## config.mk

```make
export PLATFORM = asap7
export DESIGN_NAME = pipe_stage_chain
export DESIGN_NICKNAME = d
export VERILOG_FILES = /design/src/rtl/pipe_stage_chain.sv
export SDC_FILE = /design/constraint.sdc
export NUM_CORES = 1
export LEC_CHECK = 0
export ABC_CLOCK_PERIOD_IN_PS = 380
export BUFFER_PORTS_ARGS = -buffer_cell BUFx2_ASAP7_75t_R
export CAP_MARGIN = 5
export CORE_MARGIN = 1
export CORE_UTILIZATION = 35
export CORNER = TC
export CTS_CLUSTER_DIAMETER = 5
export CTS_CLUSTER_SIZE = 14
export DETAILED_ROUTE_END_ITERATION = 12
export GPL_ROUTABILITY_DRIVEN = 0
export PLACE_DENSITY = 0.59
export SLEW_MARGIN = 20
export SYNTH_ARGS = -nofsm -noshare
export SYNTH_HDL_FRONTEND = slang
export SYNTH_SLANG_ARGS = --single-unit
```

## constraint.sdc

```tcl
# times in ps, capacitances in fF
create_clock -name Clk -period 380 [get_ports Clk]
set_input_delay 95 -clock Clk [delete_from_list [all_inputs] [get_ports Clk]]
set_output_delay 95 -clock Clk [all_outputs]
set_load 10 [all_outputs]
```

## src/rtl/pipe_stage_chain.sv

```systemverilog
// Parametrised chain of pipeline registers with per-stage stall/flush,
// registered occupancy and a saturating stall-cycle counter.
module pipe_stage_chain #(
    parameter  int STAGES = 3,
    parameter  int DATA_W = 32,
    parameter  int CTRL_W = 16,
    parameter  int CNT_W  = 16,
    localparam int OCC_W  = $clog2(STAGES + 1)
) (
    input  logic                     Clk,
    input  logic                     R,
    input  logic                     LE,
    input  logic                     in_valid,
    input  logic [CTRL_W-1:0]        in_ctrl,
    input  logic [DATA_W-1:0]        in_data,
    input  logic [STAGES-1:0]        stall,
    input  logic [STAGES-1:0]        flush,
    output logic                     in_ready,
    output logic [STAGES-1:0]        st_valid,
    output logic [STAGES*CTRL_W-1:0] st_ctrl,
    output logic [STAGES*DATA_W-1:0] st_data,
    output logic [OCC_W-1:0]         occupancy,
    output logic [CNT_W-1:0]         stall_cnt
);

    logic [STAGES-1:0] valid_q, valid_d;
    logic [CTRL_W-1:0] ctrl_q [STAGES];
    logic [CTRL_W-1:0] ctrl_d [STAGES];
    logic [DATA_W-1:0] data_q [STAGES];
    logic [DATA_W-1:0] data_d [STAGES];
    logic [OCC_W-1:0]  occ_q, occ_d;
    logic [CNT_W-1:0]  cnt_q, cnt_d;

    logic [STAGES-1:0] hold;
    logic [STAGES-1:0] prev_stall;
    logic [STAGES-1:0] src_valid;
    logic [CTRL_W-1:0] src_ctrl [STAGES];
    logic [DATA_W-1:0] src_data [STAGES];

    // A stall anywhere downstream freezes every stage upstream of it.
    always_comb begin
        logic acc;
        acc  = 1'b0;
        hold = '0;
        for (int k = STAGES - 1; k >= 0; k--) begin
            acc     = acc | stall[k];
            hold[k] = acc;
        end
    end

    always_comb begin
        prev_stall    = '0;
        src_valid[0]  = in_valid;
        src_ctrl[0]   = in_ctrl;
        src_data[0]   = in_data;
        for (int k = 1; k < STAGES; k++) begin
            prev_stall[k] = stall[k-1];
            src_valid[k]  = valid_q[k-1];
            src_ctrl[k]   = ctrl_q[k-1];
            src_data[k]   = data_q[k-1];
        end
    end

    always_comb begin
        // NOTE: every combinational output gets a default first so no path leaves it unassigned (no latch).
        valid_d = valid_q;
        ctrl_d  = ctrl_q;
        data_d  = data_q;
        if (LE) begin
            for (int k = 0; k < STAGES; k++) begin
                if (flush[k] || (!hold[k] && prev_stall[k])) begin
                    valid_d[k] = 1'b0;
                    ctrl_d[k]  = '0;
                    data_d[k]  = '0;
                end else if (!hold[k]) begin
                    // Bubbles never carry live control; data rides along untouched.
                    valid_d[k] = src_valid[k];
                    ctrl_d[k]  = src_valid[k] ? src_ctrl[k] : '0;
                    data_d[k]  = src_data[k];
                end
            end
        end
    end

    always_comb begin
        occ_d = '0;
        for (int k = 0; k < STAGES; k++) begin
            occ_d = occ_d + OCC_W'(valid_d[k]);
        end
        cnt_d = cnt_q;
        if (LE && (|stall) && (cnt_q != {CNT_W{1'b1}})) begin
            cnt_d = cnt_q + CNT_W'(1);
        end
    end

    always_ff @(posedge Clk) begin
        // NOTE: sequential state uses non-blocking assignments so all stages update from the same pre-edge values.
        if (!R) begin
            valid_q <= '0;
            occ_q   <= '0;
            cnt_q   <= '0;
            // NOTE: the stage arrays are ordinary registers and must read as zero after reset, so they are cleared too.
            for (int k = 0; k < STAGES; k++) begin
                ctrl_q[k] <= '0;
                data_q[k] <= '0;
            end
        end else begin
            valid_q <= valid_d;
            ctrl_q  <= ctrl_d;
            data_q  <= data_d;
            occ_q   <= occ_d;
            cnt_q   <= cnt_d;
        end
    end

    assign in_ready  = R & LE & ~hold[0];
    assign st_valid  = valid_q;
    assign occupancy = occ_q;
    assign stall_cnt = cnt_q;

    for (genvar g = 0; g < STAGES; g++) begin : g_pack
        assign st_ctrl[g*CTRL_W +: CTRL_W] = ctrl_q[g];
        assign st_data[g*DATA_W +: DATA_W] = data_q[g];
    end

endmodule

```

==> run metrics, run 1 <==
Die X=19.3 um; PwrDens=~8700 mW/mm^2; Die Height=roughly 19 um; arrival time at the worst endpoint=237 ps; CP Class=input port to output pin; root buffer cell=BUFx4; Critical Path RT=around 290 ps; FILL cells=1536; Psw=~280 uW; row cnt=63; first-pass GRT wire length=3.77 mm; CP max FO=8; Area Overhead vs Synth=23.9%; Reg power frac=0.461; commonest non-fill, non-tap cells in the layout=BUFx2, INVx1, DFFHQNx1; post-synthesis xor/xnor area fraction=0.00460; share of cells above drive strength 1=0.428; part of the power in the clock network=0.471; I/O pins=224; critical path's slowest cell=NOR3x1; commonest non-fill, non-tap cell in the layout=BUFx2; slowest stage delay, CP=44 ps; routed wirelength normalized by instance count=2.14 um; Tightest Pin Transition=137 ps; cell count after synthesis=~840; synth unique cells=26; max frequency=3010 MHz; Hold Crit Depth=3; Top FF cell, synth=DFFHQNx1; maxcap violations=0; # clock sinks=165; Final Hold Viols=0; Worst Setup Start Kind=input port; Synth async-reset ratio=0; post-synthesis adder-cell area fraction=0.00195; drt pass-1 iters=4; number of register bits inferred by synthesis=165; worst reg2reg startpoint=stall_cnt[1]; vias in the first global route=just over 7000; TritonCTS clock tree=done; HPWL Detailed=1.85 mm; Int Power=between 800 and 900 uW; Core Util, Final=0.443; Layout Skew=6.11 ps; Mapped Avg Cell Area=0.124 sq um; Worst setup EP type=output pin; post-CTS setup buffer count=0; Final ANT Viol Nets=0; First DRT Iteration DRCs=132; switching share of power=0.247; total number of yosys warnings=1; worst hold start=in_data[31]; die footprint=372 sq um; Placed Cells incl. Taps=1155; status=finished clean; syn_nets=900; total grt overflow=0; core box area=293 sq um; Nets=roughly 1100; post_cts resized=0; Post-Route Setup TNS=0 ps; Port Buffers=223; worst r2r dst=stall_cnt[6]; main combinational cell family by area after synthesis=simple AND/OR/NAND/NOR gates; R2R depth=6; Max IR drop VDD=3070 uV; hold crit path type=input port to flop; via count=approximately 7600; R2R Setup Slk=about 53 ps; Lkg Pwr=133 nW; Antenna Cells=0; Total Routing Usage GR=0.0818; unrepaired setup endpoints after global routing=no; largest net degree at the start of global routing=57; Clock transition at path regs=19 ps; Seq/Total Area, Yosys=0.460; H-tree depth=4; Cell Area, Synth=105 sq um; Final Routed Wirelength=2.54 mm; Final Max Slew Viols=0; CTS buffer count=17; CP most frequent cell=BUFx2; Slew Limit Headroom=0.571; Starting Density=0.357; clock period minus worst slack=332 ps; Max Root-Sink Buffers=2; final setup vio count=0; post-synthesis simple-gate area fraction=0.229; post-synthesis compound-gate area fraction=0.193; Final Cycle Share=0.873; DRC=0; Vias/cell=approximately 6.4; Hold Path End=st_data[31]; hold buffer count at cts=0; worst-path cell chain=BUFx2 > NOR3x1 > AND3x1 > BUFx2; post-route insts no fill=1187; share of total power in combinational logic=0.067; Worst-Skew Late Latency=86 ps
-- state kept, by name, summed over array words and instances (netlist names) --
register,cells
st_ctrl,48
st_valid,3
st_data,96
occupancy,2
stall_cnt,16
-- cell type report --
class / instances / area (sq um) / share of cell area
clock inverter: 10 / 1.94 / 0.0150
inverter: 170 / 7.46 / 0.0576
timing repair buffer: 245 / 18.4 / 0.142
clock buffer: 22 / 5.19 / 0.0400
multi-input combinational: 449 / 44.9 / 0.346
sequential: 165 / 48.1 / 0.371
tap: 126 / 3.67 / 0.0283
-- worst max-delay path: cells and delay by family --
family	cells	cell delay, ps
and+or+nand+nor	2	78
buffers and inverters	2	61
-- kinds of logic (layout without fill, tap and decap cells) --
family | count (synthesis) | in the layout
AO/OA/AOI/OAI | 174 | 174
buffers and inverters | 227 | 447
XOR/XNOR | 3 | 3
flip-flops | 165 | 165
AND/OR/NAND/NOR | 271 | 271
adder cells (fa/ha/maj) | 1 | 1
-- metal layers --
| layer | wire (um) | track usage | share of wire |
|---|---|---|---|
| M2 | 1100 | 0.197 | 0.43 |
| M3 | 1110 | 0.151 | 0.44 |
| M4 | 210 | 0.0248 | 0.083 |
| M5 | 126 | 0.0297 | 0.050 |
| M6 | 0 | 0 | 0 |
| M7 | 0 | 0 | 0 |
-- how the worst max path moves through the flow --
stage                         endpoint  depth (start not counted)    startpoint
after floorplan               in_ready                          3             R
after global placement        in_ready                          4      stall[2]
after detailed placement      in_ready                          4      stall[2]
after CTS                     in_ready                          4      stall[2]
after global routing      stall_cnt[7]                          6  stall_cnt[1]
final                         in_ready                          4      stall[2]
-- cell usage after synthesis (2+ instances only) --
library cell / count / area (sq um)
DFFHQNx1: 165 / 48.1
OAI21x1: 16 / 1.87
BUFx2: 55 / 4.01
AO22x1: 32 / 4.20
OR5x1: 2 / 0.233
OAI22x1: 31 / 4.52
OA21x2: 68 / 6.94
OR4x2: 2 / 0.233
NAND2x1: 3 / 0.262
NOR2x1: 71 / 6.21
OR3x1: 72 / 6.30
OA211x2: 9 / 1.05
AO21x1: 16 / 1.40
INVx1: 170 / 7.44
XNOR2x2: 3 / 0.481
AND2x2: 87 / 7.61
AND3x1: 21 / 1.84
OR4x1: 5 / 0.510
OR2x2: 6 / 0.525
-- power groups by stage --
stage / clock [mW] / combinational, mW / sequential [mW]
2_1_floorplan: 0 / 0.0565 / 0.539
3_3_place_gp: 0 / 0.0767 / 0.539
3_5_place_dp: 0 / 0.0767 / 0.539
4_1_cts: 0.538 / 0.0768 / 0.521
5_1_grt: 0.552 / 0.0798 / 0.520
6_report: 0.532 / 0.0761 / 0.521
-- metrics by stage --
step	total power, mW	hold WS, ps	area (sq um)	worst slack (ps)
after floorplan	0.595	54.7	105	66.9
after CTS	1.14	42.2	130	49.4
after global routing	1.15	38.5	130	39.9
final	1.13	44.3	130	48.3
after detailed placement	0.616	57.7	123	50.7
after global placement	0.616	57.0	123	51.1
(Power assumes the default switching activity.)
==> run 2: changes to the inputs <==
--- a/config.mk
+++ b/config.mk
@@ -11,11 +11,12 @@
 export CORE_MARGIN = 1
 export CORE_UTILIZATION = 35
 export CORNER = TC
+export CTS_BUF_LIST = BUFx8_ASAP7_75t_R
 export CTS_CLUSTER_DIAMETER = 5
 export CTS_CLUSTER_SIZE = 14
 export DETAILED_ROUTE_END_ITERATION = 12
 export GPL_ROUTABILITY_DRIVEN = 0
-export PLACE_DENSITY = 0.59
+export PLACE_DENSITY = 0.61
 export SLEW_MARGIN = 20
 export SYNTH_ARGS = -nofsm -noshare
 export SYNTH_HDL_FRONTEND = slang
==> run metrics, run 2 (same netlist as run 1, synthesis figures left out) <==
core box area=293 sq um (unchanged); # clock sinks=165 (unchanged); I/O pins=224 (unchanged); highest metal used=M5; First DRT Iteration DRCs=176 (+33%); commonest non-fill, non-tap cell in the layout=BUFx2; Power Total=989 uW (-12%); CP Class=flop to flop; DRC=0 (unchanged); Max IR drop VDD=2610 uV (-15%); post_cts resized=0 (unchanged); Antenna Cells=0 (unchanged); die footprint=372 sq um (unchanged); M3 wire length=1.11 mm (+0.27%); share of cells above drive strength 1=0.425 (-0.00257); Worst Setup Start Kind=flop; post-CTS setup buffer count=0 (unchanged); max FFs per register=96 (unchanged); total grt overflow=0 (unchanged); PwrDens=7780 mW/mm^2 (-11%); arrival time at the worst endpoint=392 ps (+156 ps); M4 WL=245 um (+17%); maxcap violations=0 (unchanged); Final Cycle Share=0.872 (about the same); Total Routing Usage GR=0.0838 (+0.00196); Final Max Slew Viols=0 (unchanged); CP max FO=7 (-1); Die Height=19.3 um (unchanged); Final ANT Viol Nets=0 (unchanged); Vias/cell=6.58 (+2.3%); vias in the first global route=7181 (+1.1%); Post-Route Setup TNS=0 ps (unchanged); HPWL Detailed=1.83 mm (-0.96%); R2R Setup Slk=48 ps (-4 ps); routed wirelength normalized by instance count=2.17 um (+1.4%); Lkg Pwr=130 nW (-2.9%); Core Util, Final=0.434 (-0.00836); Port Buffers=223 (unchanged); hold crit path type=flop to flop; fin area=127 sq um (-1.9%); Max Root-Sink Buffers=2 (unchanged); largest net degree at the start of global routing=71 (+25%); Clock transition at path regs=21 ps (+3 ps); max frequency=3020 MHz (about the same); unrepaired setup endpoints after global routing=no; final setup vio count=0 (unchanged); H-tree depth=4 (unchanged); clock period minus worst slack=332 ps (-0.207 ps); first-pass GRT wire length=3.88 mm (+2.7%); drt pass-1 iters=4 (unchanged); Worst-Skew Late Latency=67 ps (-19 ps); dpl cell area=122 sq um (-0.21%); commonest non-fill, non-tap cells in the layout=BUFx2, INVx1, DFFHQNx1; via count=7788 (+2.1%); WL M2=1.09 mm (-0.91%); TritonCTS clock tree=done; Layout Skew=5.99 ps (-0.122 ps); Nets=1104 (-0.27%); Die X=19.3 um (unchanged); row cnt=63 (unchanged); hold slack=59.1 ps (+14.8 ps); Critical Path RT=441 ps (+156 ps); status=finished clean; FILL cells=1554 (+1.2%); Area Overhead vs Synth=21.5%; CTS buffer count=17 (unchanged); Final Routed Wirelength=2.57 mm (+1.2%); Worst setup EP type=flop; Final Hold Viols=0 (unchanged); Starting Density=0.357 (unchanged); Slew Limit Headroom=0.592 (+0.0211); hold buffer count at cts=0 (unchanged); Tightest Pin Transition=131 ps (-6.74 ps); root buffer cell=BUFx8
==> run 2: cell count changes in the layout (fill, tap and decap cells not counted), moves of 2 or more <==
cell	change
BUFx3	-3
BUFx10	-16
BUFx8	+19
INVx4	+4
INVx3	+2
BUFx24	-4
INVx5	-3
==> run 2: area by class of cell <==
class / instances / area [sq um] / area share
well taps: 126 / 3.67 / 0.0289
flip-flops and latches: 165 / 48.1 / 0.378
clock inverters: 13 / 1.62 / 0.0127
repair buffers: 242 / 18.2 / 0.143
inverters: 170 / 7.46 / 0.0587
clock buffers: 19 / 3.32 / 0.0261
multi-input cells: 449 / 44.9 / 0.353
==> run 2: routing by layer <==
layer  up-vias  global-route usage
M7           -                   0
M3         460               0.149
M5           0              0.0301
M6           0                   0
M2        4110               0.203
M4         143              0.0319
M1        3075                   -
==> run 2: per-stage QoR <==
stage | worst slack, ps | std cells
finish | 48.5 | 1184
global route | 41.0 | 1184
CTS | 51.3 | 1184
detailed placement | 51.3 | 1152
global placement | 54.8 | 1152
floorplan | 66.9 | 841
==> run 2: report_power, final <==
part	internal (mW)	total [mW]	leakage (nW)	switching, mW
registers	0.517	0.519	36.1	0.00258
clock network	0.187	0.395	5.97	0.207
logic	0.0228	0.0753	87.6	0.0524
total	0.727	0.989	130	0.262
==> run 2: path summary, 6_finish.rpt <==
path / from / end / cells after the start
setup / recovery: stall_cnt[1] / stall_cnt[2] / 6
hold / removal: stall_cnt[15] / stall_cnt[15] / 1
setup reg to reg: stall_cnt[1] / stall_cnt[2] / 6
hold reg to reg: stall_cnt[15] / stall_cnt[15] / 1
==> run 2: critical path: stages, from the launching register on <==
cell	delay [ps]
DFFHQNx1	69
OR4x2	63
OR4x2	62
OAI21x1	44
BUFx3	37
OAI21x1	11
OA211x2	36
==> run 3: changes to the inputs <==
==> constraint.sdc (replaced) <==
# times in ps, capacitances in fF
create_clock -name Clk -period 380 [get_ports Clk]
set_input_delay 95 -clock Clk [delete_from_list [all_inputs] [get_ports Clk]]
set_output_delay 95 -clock Clk [all_outputs]
set_load 0.5 [all_outputs]
==> run metrics, run 3 (same netlist as run 1, synthesis figures left out) <==
largest net degree at the start of global routing=83 (+17%); Worst-Skew Late Latency=65 ps (-2 ps); WL M2=1.09 mm (+0.28%); M4 WL=223 um (-9.0%); switching share of power=0.268 (+0.00280); Final ANT Viol Nets=0 (unchanged); FILL cells=1567 (+0.84%); core box area=293 sq um (unchanged); Reg power frac=0.532 (+0.007); TritonCTS clock tree=done; Psw=262 uW (-0.34%); drt pass-1 iters=3 (-1); Vias/cell=6.50 (-1.2%); CP Class=flop to flop; HPWL Detailed=1.82 mm (-0.25%); Lkg Pwr=129 nW (-0.26%); share of total power in combinational logic=0.066 (-0.010); PwrDens=7670 mW/mm^2 (-1.3%); vias in the first global route=7055 (-1.8%); H-tree depth=4 (unchanged); Worst Setup Start Kind=flop; fin area=127 sq um (about the same); Buf+Inv Stages, Crit Path=0 (-1); maxcap violations=0 (unchanged); part of the power in the clock network=0.402 (+0.003); unrepaired setup endpoints after global routing=no; max frequency=3040 MHz (+0.85%); total grt overflow=0 (unchanged); post-CTS setup buffer count=0 (unchanged); via count=7672 (-1.5%); die footprint=372 sq um (unchanged); slowest stage delay, CP=67 ps (-2 ps); status=finished clean; dpl cell area=122 sq um (-0.19%); Total Routing Usage GR=0.0818 (-0.00194); Nets=1102 (-0.18%); Final Max Slew Viols=0 (unchanged); commonest non-fill, non-tap cell in the layout=BUFx2; CP most frequent cell=OR4x2; worst-path cell chain=OR4x2 > OR4x2 > OAI21x1 > XNOR2x2 > AND2x2; Area Overhead vs Synth=21.4% (about the same); clock period minus worst slack=329 ps (-2.78 ps); M3 wire length=1.08 mm (-2.6%); Antenna Cells=0 (unchanged); critical path's slowest cell=DFFHQNx1; DRC=0 (unchanged); Sequential Area=48.1 sq um (unchanged); Tightest Pin Transition=143 ps (+12.8 ps); Max IR drop VDD=2590 uV (-0.81%); final setup vio count=0 (unchanged); Starting Density=0.357 (unchanged); arrival time at the worst endpoint=381 ps (-12 ps); Die X=19.3 um (unchanged); Core Util, Final=0.434 (about the same); Final Cycle Share=0.865 (-0.00732); CP top delay family=simple AND/OR/NAND/NOR gates; Final Routed Wirelength=2.54 mm (-1.2%); Post-Route Setup TNS=0 ps (unchanged); Multi-input gate area=44.9 sq um (unchanged); Final Hold Viols=0 (unchanged); hold buffer count at cts=0 (unchanged); Layout Skew=5.33 ps (-0.659 ps); first-pass GRT wire length=3.78 mm (-2.4%); I/O pins=224 (unchanged); First DRT Iteration DRCs=187 (+6.3%); routed wirelength normalized by instance count=2.15 um (-0.95%); commonest non-fill, non-tap cells in the layout=BUFx2, INVx1, DFFHQNx1; Clock transition at path regs=21 ps (about the same); max FFs per register=96 (unchanged); Int Power=714 uW (-1.8%); CTS buffer count=17 (unchanged); Slew Limit Headroom=0.552 (-0.0399); hold crit path type=flop to flop; root buffer cell=BUFx8; Die Height=19.3 um (unchanged); Worst setup EP type=flop; Critical Path RT=432 ps (-9 ps); share of cells above drive strength 1=0.424 (-0.00163); Max Root-Sink Buffers=2 (unchanged); post_cts resized=0 (unchanged); # clock sinks=165 (unchanged); row cnt=63 (unchanged); CP max FO=13 (+6); Port Buffers=223 (unchanged)
[run 3: cell type report]
cell class	count	area share
Sequential cell	165	0.378
Tap cell	126	0.0289
Multi-Input combinational cell	449	0.353
Clock inverter	14	0.0165
Clock buffer	17	0.0234
Inverter	170	0.0587
Timing Repair Buffer	240	0.141
[run 3: layer usage]
layer | share of wire | global-route usage
M3 | 0.43 | 0.145
M2 | 0.43 | 0.200
M4 | 0.088 | 0.0268
M7 | 0 | 0
M5 | 0.057 | 0.0325
M6 | 0 | 0
[run 3: worst reg2reg max path: cells and delay by family, from the launching register on]
family	cells	stage delay [ps]
compound gates	1	61
xor+xnor	1	45
simple gates	3	143
flops	1	67
[run 3: power groups by stage]
stage	logic (mW)	clock network [mW]	registers, mW
after floorplan	0.0459	0	0.539
after global placement	0.0648	0	0.539
after detailed placement	0.0646	0	0.539
after CTS	0.0648	0.398	0.519
after global routing	0.0680	0.413	0.518
final	0.0642	0.392	0.519
[run 3: final timing paths]
| check | start | endpoint | slack, ps | cells after the start |
|---|---|---|---|---|
| min | stall_cnt[15] | stall_cnt[15] | 57 | 1 |
| min reg2reg | stall_cnt[15] | stall_cnt[15] | 57 | 1 |
| max | stall_cnt[2] | stall_cnt[0] | 51 | 5 |
| max reg2reg | stall_cnt[2] | stall_cnt[0] | 51 | 5 |
[run 3: through the flow]
stage	setup WS [ps]	total power, mW	std cells	hold slack (ps)
global placement	54.0	0.604	1150	56.5
detailed placement	51.6	0.604	1150	56.7
floorplan	76.8	0.585	841	54.7
finish	51.3	0.976	1181	57.0
global route	42.5	0.999	1181	59.7
CTS	56.2	0.982	1181	57.1
